===== src/rtl/button_scanner.sv =====
// Scans an external parallel-in/serial-out button register, debounces every bit
// across frames and exposes buttons/changed over an Avalon-MM slave with a level irq.
module button_scanner #(
    parameter int NBITS          = 16,
    parameter int CLK_DIV        = 25,
    parameter int SCAN_GAP       = 50000,
    parameter int DEBOUNCE_SCANS = 4
) (
    input  logic        clk,
    input  logic        reset_n,
    output logic        shiftreg_clk,
    output logic        shiftreg_loadn,
    input  logic        shiftreg_out,
    input  logic        avs_address,
    input  logic        avs_read,
    output logic [31:0] avs_readdata,
    output logic        irq
);

    localparam int CNT_MAX = (SCAN_GAP > CLK_DIV) ? SCAN_GAP : CLK_DIV;
    localparam int CW      = $clog2(CNT_MAX + 1);
    localparam int IW      = (NBITS > 1) ? $clog2(NBITS) : 1;

    typedef enum logic [2:0] {GAP, LOAD, LOW, HIGH, UPDATE} state_t;

    state_t           r_state;
    logic [CW-1:0]    r_phase;
    logic [IW-1:0]    r_idx;
    logic             r_sclk;
    logic             r_loadn;
    logic [NBITS-1:0] r_raw;
    logic [NBITS-1:0] r_buttons;
    logic [NBITS-1:0] r_changed;
    logic [3:0]       r_db_cnt [NBITS];
    logic [31:0]      r_readdata;
    logic             r_irq;

    logic [3:0]       w_db_next [NBITS];
    logic [NBITS-1:0] w_toggle;
    logic [NBITS-1:0] w_clear;
    logic             w_gap_done;
    logic             w_div_done;
    logic [IW-1:0]    w_raw_pos;

    assign w_gap_done = (r_phase == CW'(SCAN_GAP - 1));
    assign w_div_done = (r_phase == CW'(CLK_DIV - 1));
    // First bit shifted out is the MSB of the frame.
    assign w_raw_pos  = IW'(NBITS - 1) - r_idx;

    always_ff @(posedge clk or negedge reset_n) begin
        if (!reset_n) begin
            r_state <= GAP;
            r_phase <= '0;
            r_idx   <= '0;
            r_sclk  <= 1'b0;
            r_loadn <= 1'b1;
            r_raw   <= '0;
        end else begin
            r_phase <= r_phase + CW'(1);
            case (r_state)
                GAP: begin
                    if (w_gap_done) begin
                        r_state <= LOAD;
                        r_phase <= '0;
                        r_loadn <= 1'b0;
                    end
                end
                LOAD: begin
                    if (w_div_done) begin
                        r_state <= LOW;
                        r_phase <= '0;
                        r_idx   <= '0;
                        r_loadn <= 1'b1;
                    end
                end
                LOW: begin
                    if (w_div_done) begin
                        r_state          <= HIGH;
                        r_phase          <= '0;
                        r_sclk           <= 1'b1;
                        r_raw[w_raw_pos] <= ~shiftreg_out;
                    end
                end
                HIGH: begin
                    if (w_div_done) begin
                        r_phase <= '0;
                        r_sclk  <= 1'b0;
                        if (r_idx == IW'(NBITS - 1)) begin
                            r_state <= UPDATE;
                        end else begin
                            r_state <= LOW;
                            r_idx   <= r_idx + IW'(1);
                        end
                    end
                end
                UPDATE: begin
                    r_state <= GAP;
                    r_phase <= '0;
                end
                default: begin
                    r_state <= GAP;
                    r_phase <= '0;
                    r_sclk  <= 1'b0;
                    r_loadn <= 1'b1;
                end
            endcase
        end
    end

    always_comb begin
        w_toggle = '0;
        for (int unsigned i = 0; i < NBITS; i++) begin
            w_db_next[i] = r_db_cnt[i];
            if (r_state == UPDATE) begin
                if (r_raw[i] != r_buttons[i]) begin
                    if (r_db_cnt[i] == 4'(DEBOUNCE_SCANS - 1)) begin
                        w_toggle[i]  = 1'b1;
                        w_db_next[i] = '0;
                    end else begin
                        w_db_next[i] = r_db_cnt[i] + 4'd1;
                    end
                end else begin
                    w_db_next[i] = '0;
                end
            end
        end
    end

    assign w_clear = (avs_read && avs_address) ? r_changed : '0;

    // Set from a toggle overrides a read-clear of the same bit.
    always_ff @(posedge clk or negedge reset_n) begin
        if (!reset_n) begin
            r_buttons  <= '0;
            r_changed  <= '0;
            r_readdata <= '0;
            r_irq      <= 1'b0;
            for (int unsigned i = 0; i < NBITS; i++) begin
                r_db_cnt[i] <= '0;
            end
        end else begin
            r_buttons <= r_buttons ^ w_toggle;
            r_changed <= (r_changed & ~w_clear) | w_toggle;
            r_irq     <= |r_changed;
            for (int unsigned i = 0; i < NBITS; i++) begin
                r_db_cnt[i] <= w_db_next[i];
            end
            if (avs_read) begin
                r_readdata <= avs_address ? 32'(r_changed) : 32'(r_buttons);
            end
        end
    end

    assign shiftreg_clk   = r_sclk;
    assign shiftreg_loadn = r_loadn;
    assign avs_readdata   = r_readdata;
    assign irq            = r_irq;

endmodule


===== config.mk =====
export PLATFORM = ihp-sg13g2
export DESIGN_NAME = button_scanner
export DESIGN_NICKNAME = d
export VERILOG_FILES = /design/src/rtl/button_scanner.sv
export SDC_FILE = /design/constraint.sdc
export NUM_CORES = 1
export LEC_CHECK = 0
export BUFFER_PORTS_ARGS = -buffer_cell sg13g2_buf_2
export CORE_MARGIN = 30
export CORE_UTILIZATION = 30
export DETAILED_ROUTE_END_ITERATION = 6
export GPL_TIMING_DRIVEN = 0
export PLACE_DENSITY = 0.47
export SYNTH_ARGS = -nofsm -noshare
export SYNTH_HDL_FRONTEND = slang
export SYNTH_SLANG_ARGS = --single-unit

===== constraint.sdc =====
create_clock -name clk -period 1.58 [get_ports clk]
set_clock_uncertainty 0.05 [all_clocks]
set_input_delay 0.158 -clock clk [delete_from_list [all_inputs] [get_ports clk]]
set_output_delay 0.158 -clock clk [all_outputs]
set_load 0.01 [all_outputs]

==> Word level (Yosys, flattened, before mapping) <==
Cells that the tools add are included.
{ "word_totals": {"ff_bits": 170, "inputBits": 5, "out_inout_bits": 35, "word_cells": 214} }
{ "classes": {"addsub": 19, "order_cmp": 2, "n_eq_ne": 44, "n_mux": 103, "n_bitwise": 7, "n_reduce_logical": 13} }
{ "ops": {"columns": ["operator", "n"], "rows": [
  ["2-to-1 mux 4 bit", 35],
  ["adder 4 x 1 -> 4 bit (second input constant)", 17],
  ["equality test 4 x 2 -> 1 bit (second input constant)", 16],
  ["2-to-1 mux 16 bit", 4],
  ["2-to-1 mux 1 bit", 52],
  ["case mux 16 bit (2 select lines)", 1],
  ["adder 16 x 1 -> 16 bit (second input constant)", 1],
  ["AND 16 bit", 1],
  ["bitwise mux 16 bit", 1],
  ["equality test 16 bit (second input constant)", 1],
  ["equality test 16 x 5 -> 1 bit (second input constant)", 1],
  ["inequality test 1 bit", 16],
  ["inverter 16 bit", 1],
  ["OR 16 bit", 1],
  ["OR reduction 16 bit", 1],
  ["bitwise XOR 16 bit", 1],
  ["2-to-1 mux 3 bit", 5],
  ["case mux 3 bit (4 select lines)", 1],
  ["inequality test 2 bit (second input constant)", 5],
  ["OR reduction 3 bit", 3],
  ["case mux 4 bit (2 select lines)", 1],
  ["AND reduction 4 bit", 2],
  ["equality test 3 x 2 -> 1 bit (second input constant)", 2],
  ["case mux 1 bit (3 select lines)", 2],
  ["other kinds (13)", 17]
]} }

==> Longest topological paths before layout <==
Gate-level depths: netlist of the first run.
{ "logic_depth": {"ltp_word": 6, "depth_mapped": 7, "mapped_depth_nobuf": 4} }

==> Worst setup path before layout of the first run <==
OpenSTA, ideal clock, no wires.
{ "synth_timing": {"path_kind": "register to register", "from": "register r_phase[11]", "to": "register r_idx[0]", "setup_ps": 122, "arrival_time_ps": 1027, "t_required_ps": 1408, "path_slack_ps": 381, "path_stages_with_launch": 7, "path_buffers": 2, "synth_period_minus_slack_ps": 1199, "cell_sequence": "dfrbpq_1 > nor4_2 > and4_1 > buf_8 > and3_1 > buf_2 > mux2_1"} }
{ "synth_between": {"elab_chain_cells": 3, "word_cells_on_any_way": 4, "classes_between": "eq/ne (3); reduce/logical (1)"} }
{ "synth_rtl": {"columns": ["item", "line_no", "source"], "rows": [
  ["start, declared", "27", "logic [CW-1:0] r_phase;"],
  ["start signal, assigned", "59", "r_phase <= r_phase + CW'(1);"],
  ["equality test 16 x 5 -> 1 bit *", "46", "assign w_div_done = (r_phase == CW'(CLK_DIV - 1));"],
  ["inequality test 2 bit (no line)", null, null],
  ["AND reduction 4 bit (no line) *", null, null],
  ["end signal, assigned", "92", "r_idx <= r_idx + IW'(1);"],
  ["end, declared", "28", "logic [IW-1:0] r_idx;"]
]} }
Every way passes the cells marked *; elsewhere a longest branch is shown, timed or not.
A chain may end at the register's enable or synchronous reset.

==> Worst setup path in the final report of the first run <==
{ "layout_timing": {"from": "register r_phase[11]", "to": "register r_raw[15]"} }
{ "layout_between": {"elab_chain_cells": 2} }
{ "layout_rtl": {"columns": ["item", "line_no", "source"], "rows": [
  ["equality test 16 x 5 -> 1 bit", "46", null],
  ["AND reduction 2 bit (no line)", null, null],
  ["end signal, assigned by index", "81", "r_raw[w_raw_pos] <= ~shiftreg_out;"],
  ["end, declared", "31", "logic [NBITS-1:0] r_raw;"]
]} }
No other way between the ends.

==> reports/summary.log, run 1 <==
qor: timing.timing_hold_violations_final 0
qor: floorplan.top_level_ports 40
qor: cts.clkLatencyLatePin 370 ps
qor: finish.area_delta_synth_final 17.3%
qor: global_routing.grt_pass1_vias 6379
qor: cts.h-tree-depth 5
qor: route.wl_per_instance 29.3 um
qor: floorplan.coreArea 47100 sq um
qor: timing.final_min_period_over_clock_period 0.943
qor: setup_path.cp_slowest_stage_delay 230 ps
qor: timing.worst_slew_margin_rel 0.880
qor: cts.cts_sinks 154
qor: worst_hold_path.hold_class in2reg
qor: cts.clk_transition_reported_paths 30 ps
qor: setup_path.criticalPathCategory reg2reg
qor: synthesis.synthesis.area 14400 sq um
qor: timing.fin_tns_setup 0 ps
qor: placement.place.detailed.hpwl 21700 um
qor: route.drc 0
qor: finish.drive_gt1_frac 0.145
qor: placement.dpl.cell_count 921
qor: route.routed-via-count 6157
qor: finish.n_antenna_cell 0
qor: placement.buffer_ports.inserted 21
qor: route.number_of_drc_violations_after_detailed_routing_iteration_0 269
qor: power_and_ir_drop.peakVddDrop 10.9 mV
qor: setup_path.timing.critical_path.max_delay_family simple AND/OR/NAND/NOR gates
qor: synthesis.postSynthAreaPerCell 17.4 sq um
qor: timing.drv_fanout 1
qor: timing.hold_slack 69.0 ps
qor: power_and_ir_drop.power.density 588 nW/um^2
qor: placement.post-place-ws -266 ps
qor: synthesis.synth_top_area_frac 0.525
qor: setup_path.worstPathBufferInverterCount 3
qor: floorplan.die_width 279 um
qor: setup_path.worst-path-max-fanout 8
qor: setup_path.critical_path_arrival 1690 ps
qor: global_routing.grt.overflow.total 0
qor: worst_hold_path.hold-path-endpoint avs_readdata[0]
qor: setup_path.r2r_start r_phase[11]
qor: worst_hold_path.worstHoldStart avs_address
qor: status.violations fanout limit
qor: floorplan.floorplan.initialDensity 0.306
qor: setup_path.crit_slowest_cell nor4_2
qor: synthesis.synth_sequential_area_ratio 0.525
qor: setup_path.worstRegToRegCells 7
qor: finish.final.fill_count 2995
qor: cts.deepest_clock_path_buffer_count 3
qor: setup_path.worst_setup_path_start_kind flip-flop
qor: setup_path.endpoint_type_of_the_worst_setup_path flip-flop
qor: synthesis.synth.largest_area_cell dfrbpq_1
qor: cts.cts_root_buffer buf_8
qor: setup_path.critical_path.reg2reg.endpoint r_raw[15]
qor: global_routing.overall_track_demand_over_capacity_in_global_routing 0.0501
qor: floorplan.n_tap_cell 0
qor: finish.layout.nets 990
qor: finish.post-route-cell-area 16900 sq um
qor: floorplan.std_cell_rows 57
qor: job.timing.max_cap.violations 0
qor: placement.post_place_cell_area 15100 sq um
qor: setup_path.cp.required 1780 ps
qor: floorplan.die_area 77800 sq um
qor: placement.routabilityCongestion 0.469
qor: global_routing.grt_max_degree 17
qor: worst_hold_path.hold_path_depth 4
qor: route.post_drt_via_cell_ratio 6.23
qor: finish.final_cell_count_no_fill 989
qor: synthesis.synthDistinctLibCells 34
qor: timing.fin_crit 1490 ps
qor: timing.rsz0062_at_grt true
qor: floorplan.fp.dieH 279 um
qor: cts.cts_inserted_buffers 49
qor: synthesis.synth-warning-count 1
qor: timing.final_critical_path_setup_slack 89.7 ps
qor: route.first_pass_iters 4
qor: synthesis.synthesis.instances 827
qor: timing.measured_slew_at_the_worst_slew_check_pin 300 ps
qor: finish.finish.utilization 0.358
qor: synthesis.yosys_register_bits 154
qor: setup_path.ff2ff_setup_slack 90 ps
qor: timing.timing_max_transition_violations_final 0
qor: timing.fmaxAchievable 671 MHz
qor: route.route.final.wire_length 28900 um
qor: status.outcome finished, violations left
qor: global_routing.grt_first_pass_wirelength 44700 um
qor: power_and_ir_drop.total_power 9.91 mW
qor: timing.setup-violations-final 0
qor: route.ant_nets 0
qor: cts.cts_tree built
qor: synthesis.cell_types_occupying_the_most_area_after_synthesis dfrbpq_1 (52%), o21ai_1 (7.7%), a21oi_1 (3.0%), nor2_1 (3.0%), nor4_2 (2.7%)
qor: power_and_ir_drop.leakagePower 1980 nW
qor: global_routing.antenna_found_initial 0
qor: setup_path.critical_path_cell_sequence nor4_2 > and4_1 > buf_8 > buf_16 > buf_2 > nand4_1 > mux2_1
-- flip-flops by register name, indices dropped and copies added (netlist names) --
| register | count |
|---|---|
| r_db_cnt | 64 |
| avs_readdata | 16 |
| r_buttons | 16 |
| r_changed | 16 |
| r_phase | 16 |
| r_raw | 16 |
| r_idx | 4 |
| r_state | 3 |
| irq | 1 |
| shiftreg_clk | 1 |
| shiftreg_loadn | 1 |
-- tightest hold or removal path, stage by stage --
cell	delay, ps
buf_1	110
nor2b_1	50
a21oi_1	70
a21oi_1	70
-- layout by cell type (no fill, tap or decap), types with 17 or more instances in the layout --
master      n
a21oi_1    48
buf_1      93
buf_16     18
buf_2      53
buf_8      37
dfrbpq_1  154
inv_1      21
mux2_1     17
nand2_1    53
nand2b_1   24
nand3b_1   26
nand4_1    28
nor2_1     59
nor2b_1    31
nor4_2     18
o21ai_1   122
xnor2_1    22
xor2_1     21
-- report_power, final --
part	internal (mW)	total (mW)	switching, mW
combinational	0.0734	0.219	0.145
clock	3.01	4.38	1.37
sequential	5.30	5.32	0.0199
total	8.38	9.91	1.53
-- cells in the mapped netlist --
library cell    n
xor2_1         21
nand2b_1       24
or3_1          11
buf_4           5
nand2b_2        1
mux2_1         17
or4_1           1
nor4_2         18
buf_2          18
inv_1          15
nor2_1         59
nand3b_1       26
nor2_2          2
and3_1          6
buf_8           2
nand2_1        53
and4_1          4
dfrbpq_1      154
a221oi_1        1
buf_16          2
buf_1          48
nor2b_1        31
nand4_1        28
a21o_1         16
xnor2_1        22
nor3_1         13
nand3_1        15
and2_1         16
a22oi_1         3
o21ai_1       122
a21oi_1        48
or2_1          14
tielo           1
nor4_1         10
-- timing repair --
item / in CTS / in global routing
hold buffers: 1 / 0
gates resized for setup: 14 / 21
setup endpoints to repair: 81 / 79
cloned: 0 / 0
setup buffers: 4 / 8
endpoints found under the hold margin: 2 / 0
pin swaps: 4 / 8
-- cells by family after synthesis --
kind of cell           Yosys count  synth area share
AO/OA/AOI/OAI                  190             0.125
XOR/XNOR                        43            0.0434
buffers and inverters           90            0.0559
flip-flops                     154             0.525
multiplexers                    17            0.0215
other                            1          0.000505
AND/OR/NAND/NOR                332             0.229
-- final cells by class --
cell class	count	area, sq um	area share
multi-input cells	582	6020	0.357
tie cells	16	116	0.00689
clock inverters	6	32.7	0.00194
clock buffers	49	1500	0.0892
repair buffers	92	822	0.0487
inverters	15	81.6	0.00484
flip-flops and latches	154	7540	0.447
plain buffers	75	738	0.0438
-- worst max-delay path by stage --
stage | end | from | cells past startpoint | slack, ps
2_1_floorplan | r_idx[0] | r_phase[11] | 6 | 380
3_3_place_gp | r_db_cnt[49] | reset_n | 1 | -950
3_5_place_dp | r_buttons[4] | r_state[0] | 9 | -270
4_1_cts | r_changed[4] | r_state[0] | 10 | 7
5_1_grt | r_changed[4] | r_state[0] | 10 | -10
6_report | r_raw[15] | r_phase[11] | 7 | 90
-- per-layer routing --
layer | track usage | wire (um) | up-vias | part of all wire
Metal5 | 0 | 0 | - | 0
Metal2 | 0.122 | 15600 | 2810 | 0.54
Metal4 | 0 | 281 | 0 | 0.0097
Metal3 | 0.0825 | 13000 | 42 | 0.45
Metal1 | - | - | 3305 | -
Note: power is estimated with default switching activity, not from simulation.
==> run 2, diff against run 1 <==
--- a/config.mk
+++ b/config.mk
@@ -10,7 +10,7 @@
 export CORE_UTILIZATION = 30
 export DETAILED_ROUTE_END_ITERATION = 6
 export GPL_TIMING_DRIVEN = 0
-export PLACE_DENSITY = 0.47
+export PLACE_DENSITY = 0.5
 export SYNTH_ARGS = -nofsm -noshare
 export SYNTH_HDL_FRONTEND = slang
 export SYNTH_SLANG_ARGS = --single-unit
==> reports/summary.log, run 2 (synthesis gave the netlist of run 1 again) <==
qor: setup_path.worst_setup_path_start_kind flip-flop
qor: finish.leading_cell_type_in_the_layout_fill_and_taps_excluded dfrbpq_1
qor: power_and_ir_drop.total_switching_power 1.54 mW [+0.80%]
qor: power_and_ir_drop.power_switching_share 0.155 [+0.00105]
qor: finish.final.fill_count 3007 [+0.40%]
qor: power_and_ir_drop.power.share.sequential 0.536 [about the same]
qor: placement.post_place_cell_area 15100 sq um [about the same]
qor: global_routing.grt_first_pass_wirelength 44500 um [-0.43%]
qor: global_routing.antenna_found_initial 0 [unchanged]
qor: timing.worst_slew_margin_rel 0.891 [+0.0110]
qor: route.routed-wl-metal4 286 um [+1.8%]
qor: status.outcome finished, violations left
qor: floorplan.fp.dieH 279 um [unchanged]
qor: floorplan.std_cell_rows 57 [unchanged]
qor: route.post_drt_via_cell_ratio 6.30 [+1.2%]
qor: global_routing.grt_max_degree 17 [unchanged]
qor: setup_path.criticalPathCategory reg2reg
qor: power_and_ir_drop.peakVddDrop 11.9 mV [+8.8%]
qor: cts.h-tree-depth 5 [unchanged]
qor: route.drc 0 [unchanged]
qor: cts.clk_transition_reported_paths 30 ps [about the same]
qor: power_and_ir_drop.leakagePower 1990 nW [+0.22%]
qor: timing.final_min_period_over_clock_period 0.943 [about the same]
qor: power_and_ir_drop.pwr-share-clk 0.442 [about the same]
qor: floorplan.n_tap_cell 0 [unchanged]
qor: route.ant_nets 0 [unchanged]
qor: finish.post-route-cell-area 16800 sq um [-0.42%]
qor: timing.fmaxAchievable 671 MHz [about the same]
qor: power_and_ir_drop.power.density 591 nW/um^2 [+0.54%]
qor: status.violations fanout limit
qor: finish.commonest_non_fill_non_tap_cells_in_the_layout dfrbpq_1 (154), o21ai_1 (122), buf_1 (93), nor2_1 (59), nand2_1 (53)
qor: power_and_ir_drop.power.combinational.fraction 0.022 [about the same]
qor: timing.final_critical_path_setup_slack 90.8 ps [+1.08 ps]
qor: setup_path.cp.required 1780 ps [about the same]
qor: route.detail_route.wirelength.metal2 16400 um [+5.0%]
qor: route.routed-via-count 6196 [+0.63%]
qor: cts.cts_root_buffer buf_8
qor: cts.cts_tree built
qor: route.wl_metal3 12100 um [-6.8%]
qor: finish.area_delta_synth_final 16.8%
qor: finish.most_flops_register r_db_cnt
qor: placement.buffer_ports.inserted 21 [unchanged]
qor: timing.setup-violations-final 0 [unchanged]
qor: setup_path.worst-path-max-fanout 8 [unchanged]
qor: finish.largest_register_ffs 64 [unchanged]
qor: timing.hold_slack 60.1 ps [-8.86 ps]
qor: finish.layout.nets 984 [-0.61%]
qor: placement.post-place-ws -268 ps [-2.27 ps]
qor: cts.clkLatencyLatePin 370 ps [about the same]
qor: floorplan.coreArea 47100 sq um [unchanged]
qor: setup_path.critical_path_arrival 1690 ps [about the same]
qor: finish.n_antenna_cell 0 [unchanged]
qor: route.number_of_drc_violations_after_detailed_routing_iteration_0 305 [+13%]
qor: placement.routabilityCongestion 0.465 [-0.87%]
qor: finish.multi_input_area 6030 sq um [+0.18%]
qor: timing.fin_crit 1490 ps [-1.08 ps]
qor: timing.timing_max_transition_violations_final 0 [unchanged]
qor: finish.drive_gt1_frac 0.140 [-0.00420]
qor: timing.measured_slew_at_the_worst_slew_check_pin 272 ps [-27.5 ps]
qor: floorplan.die_area 77800 sq um [unchanged]
qor: global_routing.grt.overflow.total 0 [unchanged]
qor: cts.cts_sinks 154 [unchanged]
qor: setup_path.endpoint_type_of_the_worst_setup_path flip-flop
qor: floorplan.top_level_ports 40 [unchanged]
qor: timing.rsz0062_at_grt false
qor: job.timing.max_cap.violations 0 [unchanged]
qor: timing.drv_fanout 1 [unchanged]
qor: finish.register_area 7540 sq um [unchanged]
qor: route.route.final.wire_length 28800 um [-0.36%]
qor: placement.place.detailed.hpwl 21200 um [-2.3%]
qor: power_and_ir_drop.p_int 8.38 mW [about the same]
qor: timing.timing_hold_violations_final 0 [unchanged]
qor: route.first_pass_iters 4 [unchanged]
qor: timing.fin_tns_setup 0 ps [unchanged]
qor: worst_hold_path.hold_class in2reg
qor: floorplan.floorplan.initialDensity 0.306 [unchanged]
qor: cts.deepest_clock_path_buffer_count 3 [unchanged]
qor: route.wl_per_instance 29.3 um [+0.25%]
qor: global_routing.grt_pass1_vias 6452 [+1.1%]
qor: global_routing.overall_track_demand_over_capacity_in_global_routing 0.0495 [-0.000614]
qor: floorplan.die_width 279 um [unchanged]
qor: cts.cts_inserted_buffers 49 [unchanged]
## run 2: worst paths after layout
check | depth (start not counted) | end | startpoint | slack (ps)
worst max-delay path | 11 | r_changed[2] | r_state[0] | 90
worst min-delay path | 4 | avs_readdata[0] | avs_address | 60
worst max register to register | 11 | r_changed[2] | r_state[0] | 90
worst min register to register | 2 | avs_readdata[5] | avs_readdata[5] | 240
max in group asynchronous | 5 | r_phase[15] | reset_n | 460
min in group asynchronous | 3 | r_db_cnt[27] | reset_n | 280
## run 2: stage by stage
stage                     cells  power (mW)   util
after CTS                   980        9.99  0.356
after detailed placement    920        5.58  0.321
after floorplan             842        5.45      -
after global routing        983        10.2  0.357
after global placement      863        5.58  0.312
final                       983        9.93  0.357
## run 2: layout make-up
| cell class | instances | share of cell area |
|---|---|---|
| multi-input combinational | 582 | 0.359 |
| timing repair buffer | 86 | 0.0439 |
| inverter | 15 | 0.00486 |
| buffer | 75 | 0.0442 |
| sequential | 154 | 0.449 |
| clock buffer | 49 | 0.0896 |
| tie | 16 | 0.00692 |
| clock inverter | 6 | 0.00194 |
## run 2: worst max-delay path: stages (launching register included)
cell and delay, ps:
dfrbpq_1 180, buf_8 70, buf_2 110, nor2_2 100, buf_8 100, buf_8 70
buf_4 130, nand3b_1 80, buf_1 130, nor4_2 150, buf_2 140, a21o_1 70
## run 2: metal layers
metal,part of all wire,global-route usage,vias to the layer above
Metal4,0.0099,0,0
Metal5,0,0,-
Metal3,0.42,0.0755,68
Metal1,-,-,3278
Metal2,0.57,0.128,2850
## run 2: power groups by stage
stage | Sequential (mW) | Clock [mW] | Combinational, mW
after floorplan | 5.36 | 0 | 0.0884
after detailed placement | 5.36 | 0 | 0.218
after global routing | 5.32 | 4.63 | 0.246
after global placement | 5.39 | 0 | 0.193
final | 5.32 | 4.39 | 0.217
after CTS | 5.32 | 4.45 | 0.221
## run 2: what timing repair did
action                                 4_1_cts  5_1_grt
hold buffers                                 1        0
pin swaps                                    3        4
setup endpoints to repair                   73       71
setup buffers                                4        3
gates resized for setup                     14        8
endpoints found under the hold margin        2        0
